[src/rtl/intc_ext.sv]
`default_nettype none
// ============================================================================
// Module      : intc_ext
// Description : External interrupt controller feeding cop0's external-interrupt
//               request. Edge/level pending latch, mask, fixed-priority select,
//               exception-taken acknowledge and eret end-of-service.
//               Optional 2-flop input synchroniser: define INTC_SYNC_EN.
// Revision    : 1.0 - initial release
// ============================================================================
module intc_ext #(
    parameter int NUM_SRC = 8,
    parameter int ID_W    = 5
) (
    input  logic               i_clk,
    input  logic               i_rst,
    input  logic [NUM_SRC-1:0] i_src,
    input  logic               i_we,
    input  logic [1:0]         i_addr,
    input  logic [31:0]        i_data,
    output logic [31:0]        o_data,
    input  logic               i_exception,
    input  logic               i_eret,
    output logic               o_ext_int,
    output logic [ID_W-1:0]    o_irq_id
);

    localparam logic [1:0] ST_IDLE    = 2'd0;
    localparam logic [1:0] ST_REQ     = 2'd1;
    localparam logic [1:0] ST_SERVICE = 2'd2;

    logic [NUM_SRC-1:0] w_s;
    logic [NUM_SRC-1:0] r_prev;
    logic [NUM_SRC-1:0] r_mask;
    logic [NUM_SRC-1:0] r_pend;
    logic [NUM_SRC-1:0] r_edge;
    logic [NUM_SRC-1:0] w_pend_nxt;
    logic [NUM_SRC-1:0] w_active;
    logic [NUM_SRC-1:0] w_rise;
    logic [NUM_SRC-1:0] w_w1c;
    logic [ID_W-1:0]    w_sel;
    logic [ID_W-1:0]    r_irq_id;
    logic [1:0]         r_state;
    logic [1:0]         w_state_nxt;
    logic               w_any;
    logic               w_ack;
    logic               w_unused;

`ifdef INTC_SYNC_EN
    logic [NUM_SRC-1:0] r_sync1;
    logic [NUM_SRC-1:0] r_sync2;

    always_ff @(posedge i_clk) begin
        if (i_rst) begin
            r_sync1 <= '0;
            r_sync2 <= '0;
        end else begin
            r_sync1 <= i_src;
            r_sync2 <= r_sync1;
        end
    end

    assign w_s = r_sync2;
`else
    assign w_s = i_src;
`endif

    always_ff @(posedge i_clk) begin
        if (i_rst) begin
            r_prev <= '0;
        end else begin
            r_prev <= w_s;
        end
    end

    assign w_rise   = w_s & ~r_prev;
    assign w_active = r_pend & r_mask;
    assign w_any    = |w_active;
    assign w_w1c    = (i_we && (i_addr == 2'd1)) ? i_data[NUM_SRC-1:0] : '0;
    assign w_ack    = (r_state == ST_REQ) && i_exception && w_any;
    assign w_unused = ^i_data;

    // Descending scan so the lowest active index is the last (winning) write.
    always_comb begin
        w_sel = '0;
        for (int i = NUM_SRC - 1; i >= 0; i--) begin
            if (w_active[i]) begin
                w_sel = ID_W'(i);
            end
        end
    end

    // Edge mode: a fresh rising edge beats any clear arriving in the same cycle.
    generate
        for (genvar g = 0; g < NUM_SRC; g++) begin : g_pend
            assign w_pend_nxt[g] = r_edge[g]
                ? (w_rise[g] | (r_pend[g] & ~(w_w1c[g] | (w_ack && (w_sel == ID_W'(g))))))
                : w_s[g];
        end
    endgenerate

    always_ff @(posedge i_clk) begin
        if (i_rst) begin
            r_mask <= '0;
            r_edge <= '0;
            r_pend <= '0;
        end else begin
            r_pend <= w_pend_nxt;
            if (i_we && (i_addr == 2'd0)) begin
                r_mask <= i_data[NUM_SRC-1:0];
            end
            if (i_we && (i_addr == 2'd2)) begin
                r_edge <= i_data[NUM_SRC-1:0];
            end
        end
    end

    always_ff @(posedge i_clk) begin
        if (i_rst) begin
            r_state  <= ST_IDLE;
            r_irq_id <= '0;
        end else begin
            r_state <= w_state_nxt;
            if (w_ack) begin
                r_irq_id <= w_sel;
            end
        end
    end

    always_comb begin
        w_state_nxt = r_state;
        case (r_state)
            ST_IDLE: begin
                if (w_any) begin
                    w_state_nxt = ST_REQ;
                end
            end
            ST_REQ: begin
                if (!w_any) begin
                    w_state_nxt = ST_IDLE;
                end else if (i_exception) begin
                    w_state_nxt = ST_SERVICE;
                end
            end
            ST_SERVICE: begin
                if (i_eret) begin
                    w_state_nxt = ST_IDLE;
                end
            end
            default: w_state_nxt = ST_IDLE;
        endcase
    end

    always_comb begin
        o_data = '0;
        case (i_addr)
            2'd0: o_data[NUM_SRC-1:0] = r_mask;
            2'd1: o_data[NUM_SRC-1:0] = r_pend;
            2'd2: o_data[NUM_SRC-1:0] = r_edge;
            default: begin
                o_data[9:8]      = r_state;
                o_data[ID_W-1:0] = r_irq_id;
            end
        endcase
    end

    assign o_ext_int = (r_state == ST_REQ);
    assign o_irq_id  = r_irq_id;

endmodule
`default_nettype wire

[config.mk]
export PLATFORM = ihp-sg13g2
export DESIGN_NAME = intc_ext
export DESIGN_NICKNAME = d
export VERILOG_FILES = /design/src/rtl/intc_ext.sv
export SDC_FILE = /design/constraint.sdc
export NUM_CORES = 1
export LEC_CHECK = 0
export ABC_AREA = 0
export BUFFER_PORTS_ARGS = -buffer_cell sg13g2_buf_4
export CORE_MARGIN = 22
export CORE_UTILIZATION = 46
export DETAILED_ROUTE_END_ITERATION = 8
export HOLD_SLACK_MARGIN = 0.12
export PLACE_DENSITY_LB_ADDON = 0.15
export SYNTH_ARGS = -nofsm -noshare
export SYNTH_HDL_FRONTEND = slang
export SYNTH_SLANG_ARGS = --single-unit
[constraint.sdc]
create_clock -name i_clk -period 1 [get_ports i_clk]
set_input_delay 0.2 -clock i_clk [delete_from_list [all_inputs] [get_ports i_clk]]
set_output_delay 0.2 -clock i_clk [all_outputs]
set_load 0.005 [all_outputs]
==> results of run 1 <==
-- worst paths after layout --
check	start	end	slack, ns	cells past startpoint
setup / recovery	r_mask[6]$_SDFFE_PP0P_	o_data[6]	-0.06	5
setup reg to reg	r_mask[6]$_SDFFE_PP0P_	r_pend[6]$_SDFF_PP0_	-0.02	7
hold reg to reg	o_irq_id[2]$_SDFFE_PP0P_	o_irq_id[2]$_SDFFE_PP0P_	0.33	2
hold / removal	i_src[0]	r_prev[0]$_SDFF_PP0_	0.13	2
-- stage by stage --
step                power, W  utilization, %
floorplan            0.00225               -
global placement     0.00238            62.7
detailed placement   0.00239            62.7
CTS                  0.00308            65.7
global route         0.00320            67.8
finish               0.00309            67.8
-- layout make-up --
class,instances,share of cell area (%)
sequential,37,34.3
timing repair buffer,110,22.5
multi-input combinational,174,31.8
clock inverter,3,0.307
inverter,3,0.307
tie,61,8.32
clock buffer,9,2.46
-- power breakdown --
group | total (W) | switching [W] | internal, W
Sequential | 0.00208 | 0.0000216 | 0.00206
Combinational | 0.000316 | 0.000147 | 0.000169
Clock | 0.000685 | 0.000346 | 0.000339
-- flip-flops by register name, indices dropped and copies added, names as in the netlist --
signal	cells
o_irq_id	3
r_edge	8
r_mask	8
r_pend	8
r_prev	8
r_state	2
-- logic make-up after synthesis --
kind of cell	count (synthesis)	synth area share, %
multiplexers	4	3.52
other	2	0.386
buffers and inverters	36	6.99
AO/OA/AOI/OAI	53	14.2
AND/OR/NAND/NOR	117	26.8
flip-flops	37	48.2
-- cells in the mapped netlist (all sizes together) --
cell    number  area [µm²]
a21o         4        50.8
a21oi       29         263
a221oi       5        72.6
a22oi        6        65.1
and2         7        63.5
and3         4        50.8
buf         33         247
dfrbpq      37        1810
inv          3        16.3
mux2         1        18.1
mux4         3         114
nand2       62         454
nand2b       3        27.2
nand3b      10         127
nand4        3        32.7
nor2         5        39.9
nor2b       21         194
nor3         1        9.07
o21ai        9        81.6
or2          1        9.07
tiehi        1        7.26
tielo        1        7.26
-- metal layers --
metal | global-route usage [%] | routed length (µm)
Metal2 | 16.6 | 4660
Metal3 | 9.69 | 3510
Metal4 | 0 | 200
Metal5 | 0 | 0
-- worst register-to-register path, delay by kind of cell, from the launching register on --
family	cells	stage delay [ns]
AOI/OAI and AO/OA	2	0.24
DFF	1	0.19
buffers and inverters	2	0.17
and+or+nand+nor	3	0.31
-- timing repair --
| action | 4_1_cts | 5_1_grt |
|---|---|---|
| hold endpoints to repair | 0 | 4 |
| pin swaps | 12 | 11 |
| setup buffers | 8 | 9 |
| endpoints found under the setup margin | 11 | 18 |
| resized for setup | 12 | 13 |
| hold buffers | 0 | 4 |
==> PnR_summary.wiki, run 1 <==
{| class="wikitable"
! Metric !! Value
|-
| Leakage || ~190 nW
|-
| Critical path, cell by cell || buf_2, nor2b_1, a21oi_1, o21ai_1, buf_4
|-
| Worst hold margin || about 0.13 ns
|-
| DPL Wire Length || 6.72 mm
|-
| Portion of the post-synthesis area used by sequential elements || 48.2%
|-
| Req. time, crit path || 0.80 ns
|-
| Maximum number of buffers from clock root to sink || 2
|-
| Die X-Extent || 134 µm
|-
| Post-route cell area || between 5000 and 6000 µm²
|-
| Global-route wire length before repair || 12.4 mm
|-
| Worst path max stage delay || roughly 0.19 ns
|-
| Starting density of the core || 48.0%
|-
| Number of placed cells counting well taps || 365
|-
| Final weighted congestion in routability-driven placement || 0.501
|-
| Antenna viol nets, final || 0
|-
| Max-fanout violation count || 0
|-
| Distinct cells, synth || 26
|-
| Via count of the first global-routing pass || 2,027
|-
| Final Critical Period || 1.06 ns
|-
| Synthesized flop and latch total || 37
|-
| Most common library cell in the layout ignoring fill and taps || sg13g2_nand2_1
|-
| Final sum of negative setup slack || -0.283 ns
|-
| Worst slew slack as a fraction of its limit || between 90% and 100%
|-
| Crit end category || output port
|-
| Cells after Synth || around 250
|-
| Die ar. || 18,100 µm²
|-
| Sequential cell area || 1820 µm²
|-
| N_taps || 0
|-
| Class of the tightest hold or removal check || input pin to flop
|-
| Count of nets after finishing || 443
|-
| Share of post-route cells with drive strength above 1 || 21.4%
|-
| VDD IR-drop max || 7.71 mV
|-
| Setup violators final || 8
|-
| Clock latency on the worst-skew pair || 0.23 ns
|-
| Number of antenna violations at the first check in global routing || 0
|-
| Maximum capacitance violations || 0
|-
| Number of pins exceeding their max-slew limit in the final report || 0
|-
| Status || finished with violations
|-
| Total Routing Usage GR || under 10%
|-
| Post-Route Skew || ~0.0073 ns
|-
| Initial DRC count || 109
|-
| Layout-stage area growth over the synthesis result || 41.3%
|-
| Detailed Routing Iterations Pass 1 || 4
|-
| Critical setup path kind || flop to output port
|-
| Power density over cell area || 580 nW/µm²
|-
| Post-synthesis average cell area || 15.1 µm²
|-
| Number of rows created at floorplan || 23
|-
| Placed standard-cell area || 4920 µm²
|-
| Wire length per cell after detailed routing || between 20 and 25 µm
|-
| Cell family with the largest share of critical-path delay || buffers and inverters
|-
| Final hold violation count || 0
|-
| Highest fanout seen on the critical path || 2
|-
| I/O pins || 85
|-
| Post-DR vias/cell || 4.98
|-
| Setup slack at placement || -0.0154 ns
|-
| CTS Buf Count || 9
|-
| Floorplan die height || 134 µm
|-
| Final Worst Setup Slack || -0.0645 ns
|-
| Yosys synthesis warning count || 1
|-
| Filler cells || roughly 420
|-
| Final standard cell count with taps included and fillers excluded || ~400
|-
| Largest net degree at the start of global routing || 9
|-
| Violated checks || setup timing
|-
| CP Buf/Inv Count || 2
|-
| Slowest-stage cell, CP || sg13g2_dfrbpq_1
|-
| Final routed DRC violation total || 0
|-
| Commonest cells after routing, fill and taps aside || sg13g2_nand2_1, sg13g2_buf_4, sg13g2_buf_1, sg13g2_tiehi, sg13g2_dfrbpq_1
|-
| Footprint of the multi-input gates || between 1500 and 2000 µm²
|-
| Depth of the CTS H-tree || 3
|-
| Arrival time at the worst endpoint || 0.86 ns
|-
| Slew at the pin closest to its max-slew limit || 0.185 ns
|-
| Port-buffer cells || 36
|-
| Clock transition at the registers of the reported paths || 0.04 ns
|-
| DR vias || a little under 2,000
|-
| Setup repair after global routing missed its margin || yes
|-
| Core Area || 7850 µm²
|-
| TritonCTS clock tree || done
|-
| Critical Path Source Type || flop
|-
| Total global routing overflow || 0
|-
| Count of clock tree sinks || 37
|-
| WL final || approximately 8.4 mm
|-
| Post-route clock period utilization || 106%
|-
| Root cell of the clock tree || sg13g2_buf_4
|-
| Cell area after synthesis || 3760 µm²
|-
| Maximum clock frequency || 939 MHz
|-
| Antenna diode count || 0
|}
Power figures use the tool's default switching activity.
==> run 2, diff against run 1 <==
Settings changed: CORE_UTILIZATION 46 to 51, HOLD_SLACK_MARGIN 0.12 to default.
Clock period 1 ns to 1.05 ns, I/O delays scaled along.
==> run 2 against run 1 <==
Against the previous run: the run still ends with setup timing unresolved; setup slack better by 0.052 ns; power down 5.3%; first-iteration DRC count down 33%; count of clock-buffer cells in the layout unchanged; die area down 6.6%; combinational power down 7.3%; sequential power down 4%; sequential share of layout area up 0.72 points; critical path type is now flop to flop; highest routed layer is now Metal5.
==> PnR_summary.wiki, run 2 (same netlist as run 1, synthesis figures left out) <==
{| class="wikitable"
! Metric !! Value
|-
| Status || finished with violations
|-
| Violated checks || setup timing
|-
| Crit end category || flop
|-
| Arrival time at the worst endpoint || 1.17 ns (+0.31 ns)
|-
| Setup slack at placement || 0.00475 ns (+0.0201 ns)
|-
| CTS Buf Count || 9 (unchanged)
|-
| Class of the tightest hold or removal check || input pin to flop
|-
| Most common library cell in the layout ignoring fill and taps || sg13g2_nand2_1
|-
| Starting density of the core || 53.0% (+5.0 points)
|-
| Final Critical Period || 1.06 ns
|-
| VDD IR-drop max || 7.73 mV (+0.18%)
|-
| Number of pins exceeding their max-slew limit in the final report || 0 (unchanged)
|-
| Antenna viol nets, final || 0 (unchanged)
|-
| Req. time, crit path || 1.16 ns (+0.36 ns)
|-
| Critical Path Source Type || flop
|-
| Worst path max stage delay || 0.22 ns (+0.03 ns)
|-
| I/O pins || 85 (unchanged)
|-
| Placed standard-cell area || 4850 µm² (-1.5%)
|-
| Number of placed cells counting well taps || 354 (-3.0%)
|-
| DPL Wire Length || 6.63 mm (-1.3%)
|-
| N_taps || 0 (unchanged)
|-
| Filler cells || 345 (-18%)
|-
| Port-buffer cells || 36 (unchanged)
|-
| Die ar. || 16,900 µm² (-6.6%)
|-
| Metal4 Track Usage GR || 0.0272% (+0.027 points)
|-
| Antenna diode count || 0 (unchanged)
|-
| Total global routing overflow || 0 (unchanged)
|-
| Die X-Extent || 130 µm (-3.4%)
|-
| Post-route clock period utilization || 101%
|-
| Layout-stage area growth over the synthesis result || 38.1%
|-
| Global-route wire length before repair || 13.1 mm (+5.3%)
|-
| Final weighted congestion in routability-driven placement || 0.527 (+5.3%)
|-
| Clock latency on the worst-skew pair || 0.23 ns (about the same)
|-
| Core Area || 7110 µm² (-9.4%)
|-
| Detailed Routing Iterations Pass 1 || 4 (unchanged)
|-
| Largest net degree at the start of global routing || 9 (unchanged)
|-
| Setup violators final || 5 (-3)
|-
| Max-fanout violation count || 0 (unchanged)
|-
| DR vias || 1,960 (-0.96%)
|-
| Highest-utilization routing layer at the global route stage || Metal2
|-
| Initial DRC count || 73 (-33%)
|-
| Post-Route Skew || 0.00649 ns (-0.000766 ns)
|-
| Depth of the CTS H-tree || 3 (unchanged)
|-
| WL final || 8.39 mm (+0.16%)
|-
| Wire length per cell after detailed routing || 22.1 µm (+4.6%)
|-
| Number of antenna violations at the first check in global routing || 0 (unchanged)
|-
| Via count of the first global-routing pass || 1,983 (-2.2%)
|-
| Post-route cell area || 5200 µm² (-2.3%)
|-
| Maximum capacitance violations || 0 (unchanged)
|-
| Final standard cell count with taps included and fillers excluded || 380 (-4.3%)
|-
| Maximum number of buffers from clock root to sink || 2 (unchanged)
|-
| Global routing Metal3 resource utilization || 11.5% (+1.8 points)
|-
| TritonCTS clock tree || done
|-
| Slowest-stage cell, CP || sg13g2_nand4_1
|-
| Maximum clock frequency || about 940 MHz
|-
| Count of clock tree sinks || 37 (unchanged)
|-
| Total Routing Usage GR || 7.10% (+0.74 points)
|-
| Commonest cells after routing, fill and taps aside || sg13g2_nand2_1, sg13g2_buf_4, sg13g2_tiehi, sg13g2_dfrbpq_1, sg13g2_buf_1
|-
| Leakage || 150 nW (-19%)
|-
| Power density over cell area || 562 nW/µm² (-3.1%)
|-
| Root cell of the clock tree || sg13g2_buf_4
|-
| Slew at the pin closest to its max-slew limit || 0.187 ns (+0.00143 ns)
|-
| Worst slew slack as a fraction of its limit || 92.5% (about the same)
|-
| Floorplan die height || 130 µm (-3.4%)
|-
| Final Worst Setup Slack || -0.0121 ns (+0.0524 ns)
|-
| Total power of the final layout || 0.00292 W (-5.3%)
|-
| Critical setup path kind || flop to flop
|-
| Critical path, cell by cell || buf_1, a22oi_1, nand4_1, nand2_2, mux2_1, nor2b_2
|-
| Metal2 Track Usage GR || 17.6% (+0.96 points)
|-
| Share of post-route cells with drive strength above 1 || 21.3% (-0.095 points)
|-
| Count of nets after finishing || 426 (-3.8%)
|-
| Final hold violation count || 0 (unchanged)
|-
| Setup repair after global routing missed its margin || yes
|-
| Post-DR vias/cell || 5.16 (+3.5%)
|-
| Final routed DRC violation total || 0 (unchanged)
|-
| Clock transition at the registers of the reported paths || 0.04 ns (about the same)
|-
| Highest fanout seen on the critical path || 4 (+2)
|-
| Number of rows created at floorplan || 22 (-4.3%)
|}
-- run 2: per-stage QoR --
stage	util, %	hold WS (ns)	setup TNS (ns)
3_3_place_gp	68.2	0.301	0
4_1_cts	71.3	0.126	-0.115
6_report	73.2	0.140	-0.0314
5_1_grt	73.2	0.108	-0.758
3_5_place_dp	68.2	0.319	0
2_1_floorplan	-	0.282	0
-- run 2: final timing paths --
check / from / slack [ns] / to / depth (start not counted)
setup / recovery: r_mask[4]$_SDFFE_PP0P_ / -0.01 / o_irq_id[1]$_SDFFE_PP0P_ / 6
hold / removal: i_src[4] / 0.14 / r_prev[4]$_SDFF_PP0_ / 2
setup reg to reg: r_mask[4]$_SDFFE_PP0P_ / -0.01 / o_irq_id[1]$_SDFFE_PP0P_ / 6
hold reg to reg: r_mask[7]$_SDFFE_PP0P_ / 0.32 / r_mask[7]$_SDFFE_PP0P_ / 2
-- run 2: what timing repair did --
item                       CTS  global route
pin swaps                    5            17
resized for setup            7            15
setup endpoints to repair    5            14
setup buffers                8             7
hold buffers                 0             0
-- run 2: report_power, final --
group,internal (W),total (W),switching [W]
Combinational,0.000154,0.000293,0.000139
Clock,0.000322,0.000643,0.000320
Sequential,0.00196,0.00199,0.0000223
-- run 2: final cells by class --
cell class	count	area (µm²)	area share [%]
clock inverter	3	16.3	0.314
tie	61	443	8.52
clock buffer	9	131	2.51
timing repair buffer	93	1080	20.8
inverter	3	16.3	0.314
multi-input combinational	174	1690	32.5
sequential	37	1820	35.0
-- run 2: critical path, delay by kind of cell (launching register included) --
kind / cells / cell delay (ns)
and+or+nand+nor: 3 / 0.39
DFF: 1 / 0.18
muxes: 1 / 0.17
AOI/OAI and AO/OA: 1 / 0.13
buffers and inverters: 1 / 0.07
-- run 2: metal layers --
layer   part of all wire [%]  wire [µm]
Metal2                    50       4170
Metal3                    45       3810
Metal4                   4.5        376
Metal5                  0.35         29
==> run 3, diff against run 2 <==
Settings changed: CORE_ASPECT_RATIO from default to 0.7.
==> run 3 against run 2 <==
Against the previous run: the run still ends with setup timing unresolved; register-to-register slack got worse by 0.02 ns; final cell count rose by 1.3%; sequential cell count stayed put; wire length increased by 6.1%; sequential share of layout area grew 0.17 points; combinational power hardly changed; critical path depth unchanged; critical endpoint unchanged.
==> PnR_summary.wiki, run 3 (same netlist as run 1, synthesis figures left out) <==
{| class="wikitable"
! Metric !! Value
|-
| Core Area || 6960 µm² (-2.1%)
|-
| Post-route clock period utilization || 103% (+2.1 points)
|-
| Setup violators final || 5 (unchanged)
|-
| Power density over cell area || 564 nW/µm² (+0.44%)
|-
| DR vias || 2,040 (+4.1%)
|-
| Internal power component || 0.00244 W (-0.15%)
|-
| Crit end category || flop
|-
| Port-buffer cells || 36 (unchanged)
|-
| Count of clock tree sinks || 37 (unchanged)
|-
| Fraction of power spent switching nets || 16.8% (+0.34 points)
|-
| Maximum number of buffers from clock root to sink || 2 (unchanged)
|-
| Worst slew slack as a fraction of its limit || 93.0% (+0.47 points)
|-
| Antenna viol nets, final || 0 (unchanged)
|-
| Clock group share of total power || 22.2% (+0.2 points)
|-
| Starting density of the core || 54.1% (+1.1 points)
|-
| CTS Buf Count || 9 (unchanged)
|-
| Die X-Extent || 147 µm (+13%)
|-
| FF-to-FF setup slack || -0.03 ns (-0.02 ns)
|-
| Status || finished with violations
|-
| Number of pins exceeding their max-slew limit in the final report || 0 (unchanged)
|-
| Total Routing Usage GR || 7.20% (+0.11 points)
|-
| Count of nets after finishing || 431 (+1.2%)
|-
| Final Worst Setup Slack || -0.0338 ns (-0.0218 ns)
|-
| Placed standard-cell area || 4840 µm² (-0.15%)
|-
| Metal2 routed wirelength after detailed routing || 4.35 mm (+4.2%)
|-
| R2R depth || 6 (unchanged)
|-
| Antenna diode count || 0 (unchanged)
|-
| Start point of the worst min-delay path || i_src[2]
|-
| RR Startpoint || r_pend[0]$_SDFF_PP0_
|-
| Post-Route Skew || 0.00592 ns (-0.000570 ns)
|-
| Layout-stage area growth over the synthesis result || 37.9%
|-
| WL final || 8.90 mm (+6.1%)
|-
| Commonest cells after routing, fill and taps aside || sg13g2_nand2_1, sg13g2_buf_4, sg13g2_buf_1, sg13g2_tiehi, sg13g2_dfrbpq_1
|-
| Hold buffers post-CTS || 0 (unchanged)
|-
| Depth of the CTS H-tree || 3 (unchanged)
|-
| Worst R2R End || o_irq_id[1]$_SDFFE_PP0P_
|-
| Floorplan die height || 116 µm (-11%)
|-
| Final hold violation count || 0 (unchanged)
|-
| TritonCTS clock tree || done
|-
| Die ar. || 17,000 µm² (+0.72%)
|-
| Number of rows created at floorplan || 18 (-18%)
|-
| Worst hold margin || 0.136 ns (-0.00429 ns)
|-
| DR WL Metal4 || 466 µm (+24%)
|-
| Maximum capacitance violations || 0 (unchanged)
|-
| Detailed Routing Iterations Pass 1 || 4 (unchanged)
|-
| Clock latency on the worst-skew pair || 0.24 ns (about the same)
|-
| Root cell of the clock tree || sg13g2_buf_4
|-
| Via count of the first global-routing pass || 2,008 (+1.3%)
|-
| Filler cells || 354 (+2.6%)
|-
| Final routed DRC violation total || 0 (unchanged)
|-
| Most common library cell in the layout ignoring fill and taps || sg13g2_nand2_1
|-
| Setup repair after global routing missed its margin || yes
|-
| Total global routing overflow || 0 (unchanged)
|-
| Number of antenna violations at the first check in global routing || 0 (unchanged)
|-
| Cell count of the worst hold path || 2 (unchanged)
|-
| Share of post-route cells with drive strength above 1 || 22.1% (+0.76 points)
|-
| Largest net degree at the start of global routing || 9 (unchanged)
|-
| Arrival time at the worst endpoint || 1.21 ns (+0.04 ns)
|-
| N_taps || 0 (unchanged)
|-
| DPL Wire Length || 6.95 mm (+4.9%)
|-
| Critical Path Source Type || flop
|-
| Violated checks || setup timing
|-
| Post-route cell area || 5190 µm² (-0.17%)
|-
| Class of the tightest hold or removal check || input pin to flop
|-
| Final Critical Period || 1.08 ns (+0.0218 ns)
|-
| WL Metal3 || 4.03 mm (+5.9%)
|-
| Max-fanout violation count || 0 (unchanged)
|-
| Net switching power figure || 0.000493 W (+2.3%)
|-
| Register share of total power || 67.9% (about the same)
|-
| I/O pins || 85 (unchanged)
|-
| Final sum of negative setup slack || -0.0789 ns (-0.0475 ns)
|-
| Leakage || 133 nW (-11%)
|-
| Maximum clock frequency || 923 MHz (-2.0%)
|-
| Post-DR vias/cell || 5.30 (+2.7%)
|-
| Global-route wire length before repair || 13.3 mm (+1.7%)
|-
| Req. time, crit path || 1.17 ns (about the same)
|-
| Clock transition at the registers of the reported paths || 0.04 ns (about the same)
|-
| VDD IR-drop max || 5.68 mV (-26%)
|-
| Critical setup path kind || flop to flop
|-
| Final weighted congestion in routability-driven placement || 0.511 (-3.0%)
|-
| Terminating pin of the worst hold path || r_prev[2]$_SDFF_PP0_
|-
| Initial DRC count || 94 (+29%)
|-
| Wire length per cell after detailed routing || 23.1 µm (+4.8%)
|-
| Slew at the pin closest to its max-slew limit || 0.175 ns (-0.0118 ns)
|-
| Share of power burned in combinational logic || 9.9% (about the same)
|-
| Highest fanout seen on the critical path || 4 (unchanged)
|}
run 3: cell count changes in the layout (fill, tap and decap cells not counted), moves of 2 or more:
cell             change
sg13g2_buf_1         +7
sg13g2_buf_8         -5
sg13g2_dfrbpq_1      -3
sg13g2_dfrbpq_2      +3
sg13g2_buf_4         +2
sg13g2_nor2b_1       -2
sg13g2_nor2b_2       +2
run 3: cell type report:
type                            instances  area, µm²  share of cell area [%]
Clock buffer                            9        131                    2.52
Clock inverter                          3       16.3                   0.315
Inverter                                3       16.3                   0.315
Multi-Input combinational cell        174       1710                    32.9
Sequential cell                        37       1830                    35.2
Tie cell                               61        443                    8.53
Timing Repair Buffer                   98       1050                    20.3
run 3: power groups by stage:
stage,Combinational [W],Sequential [W],Clock [W]
after floorplan,0.000145,0.00200,0
after global placement,0.000258,0.00200,0
after detailed placement,0.000264,0.00201,0
after CTS,0.000270,0.00198,0.000670
after global routing,0.000319,0.00199,0.000731
final,0.000290,0.00199,0.000651
run 3: how the worst max path moves through the flow:
stage | from | endpoint | slack, ns | cells after the start
after CTS | r_mask[5]$_SDFFE_PP0P_ | o_data[5] | -0.04 | 5
final | r_pend[0]$_SDFF_PP0_ | o_irq_id[1]$_SDFFE_PP0P_ | -0.03 | 6
after floorplan | r_pend[5]$_SDFF_PP0_ | o_irq_id[1]$_SDFFE_PP0P_ | 0.1 | 5
after global placement | r_mask[0]$_SDFFE_PP0P_ | r_pend[6]$_SDFF_PP0_ | 0.01 | 5
after global routing | r_mask[4]$_SDFFE_PP0P_ | r_pend[6]$_SDFF_PP0_ | -0.10 | 6
after detailed placement | i_addr[0] | o_data[3] | 0.03 | 6
run 3: stage by stage:
stage | power, W | util, % | instances | worst slack [ns]
floorplan | 0.00215 | - | 308 | 0.0972
global placement | 0.00226 | 69.6 | 356 | 0.0147
detailed placement | 0.00227 | 69.6 | 356 | 0.0315
CTS | 0.00292 | 72.5 | 374 | -0.0420
global route | 0.00304 | 74.6 | 385 | -0.104
finish | 0.00293 | 74.6 | 385 | -0.0338
run 3: layer usage:
layer / track usage [%] / share of wire (%)
Metal3: 11.5 / 45
Metal4: 0.0268 / 5.2
Metal2: 18.1 / 49
Metal5: 0 / 0.61
run 3: what timing repair did:
action,CTS,global route
pin swaps,4,17
gates resized for setup,8,17
setup endpoints to repair,5,14
setup buffers,6,12
run 3: critical path, stage by stage (launching register included):
cell and delay, ns:
sg13g2_dfrbpq_2 0.21, sg13g2_a22oi_1 0.15, sg13g2_buf_1 0.12, sg13g2_nand4_1 0.14, sg13g2_nand2_2 0.09, sg13g2_mux2_1 0.17, sg13g2_nor2b_2 0.08
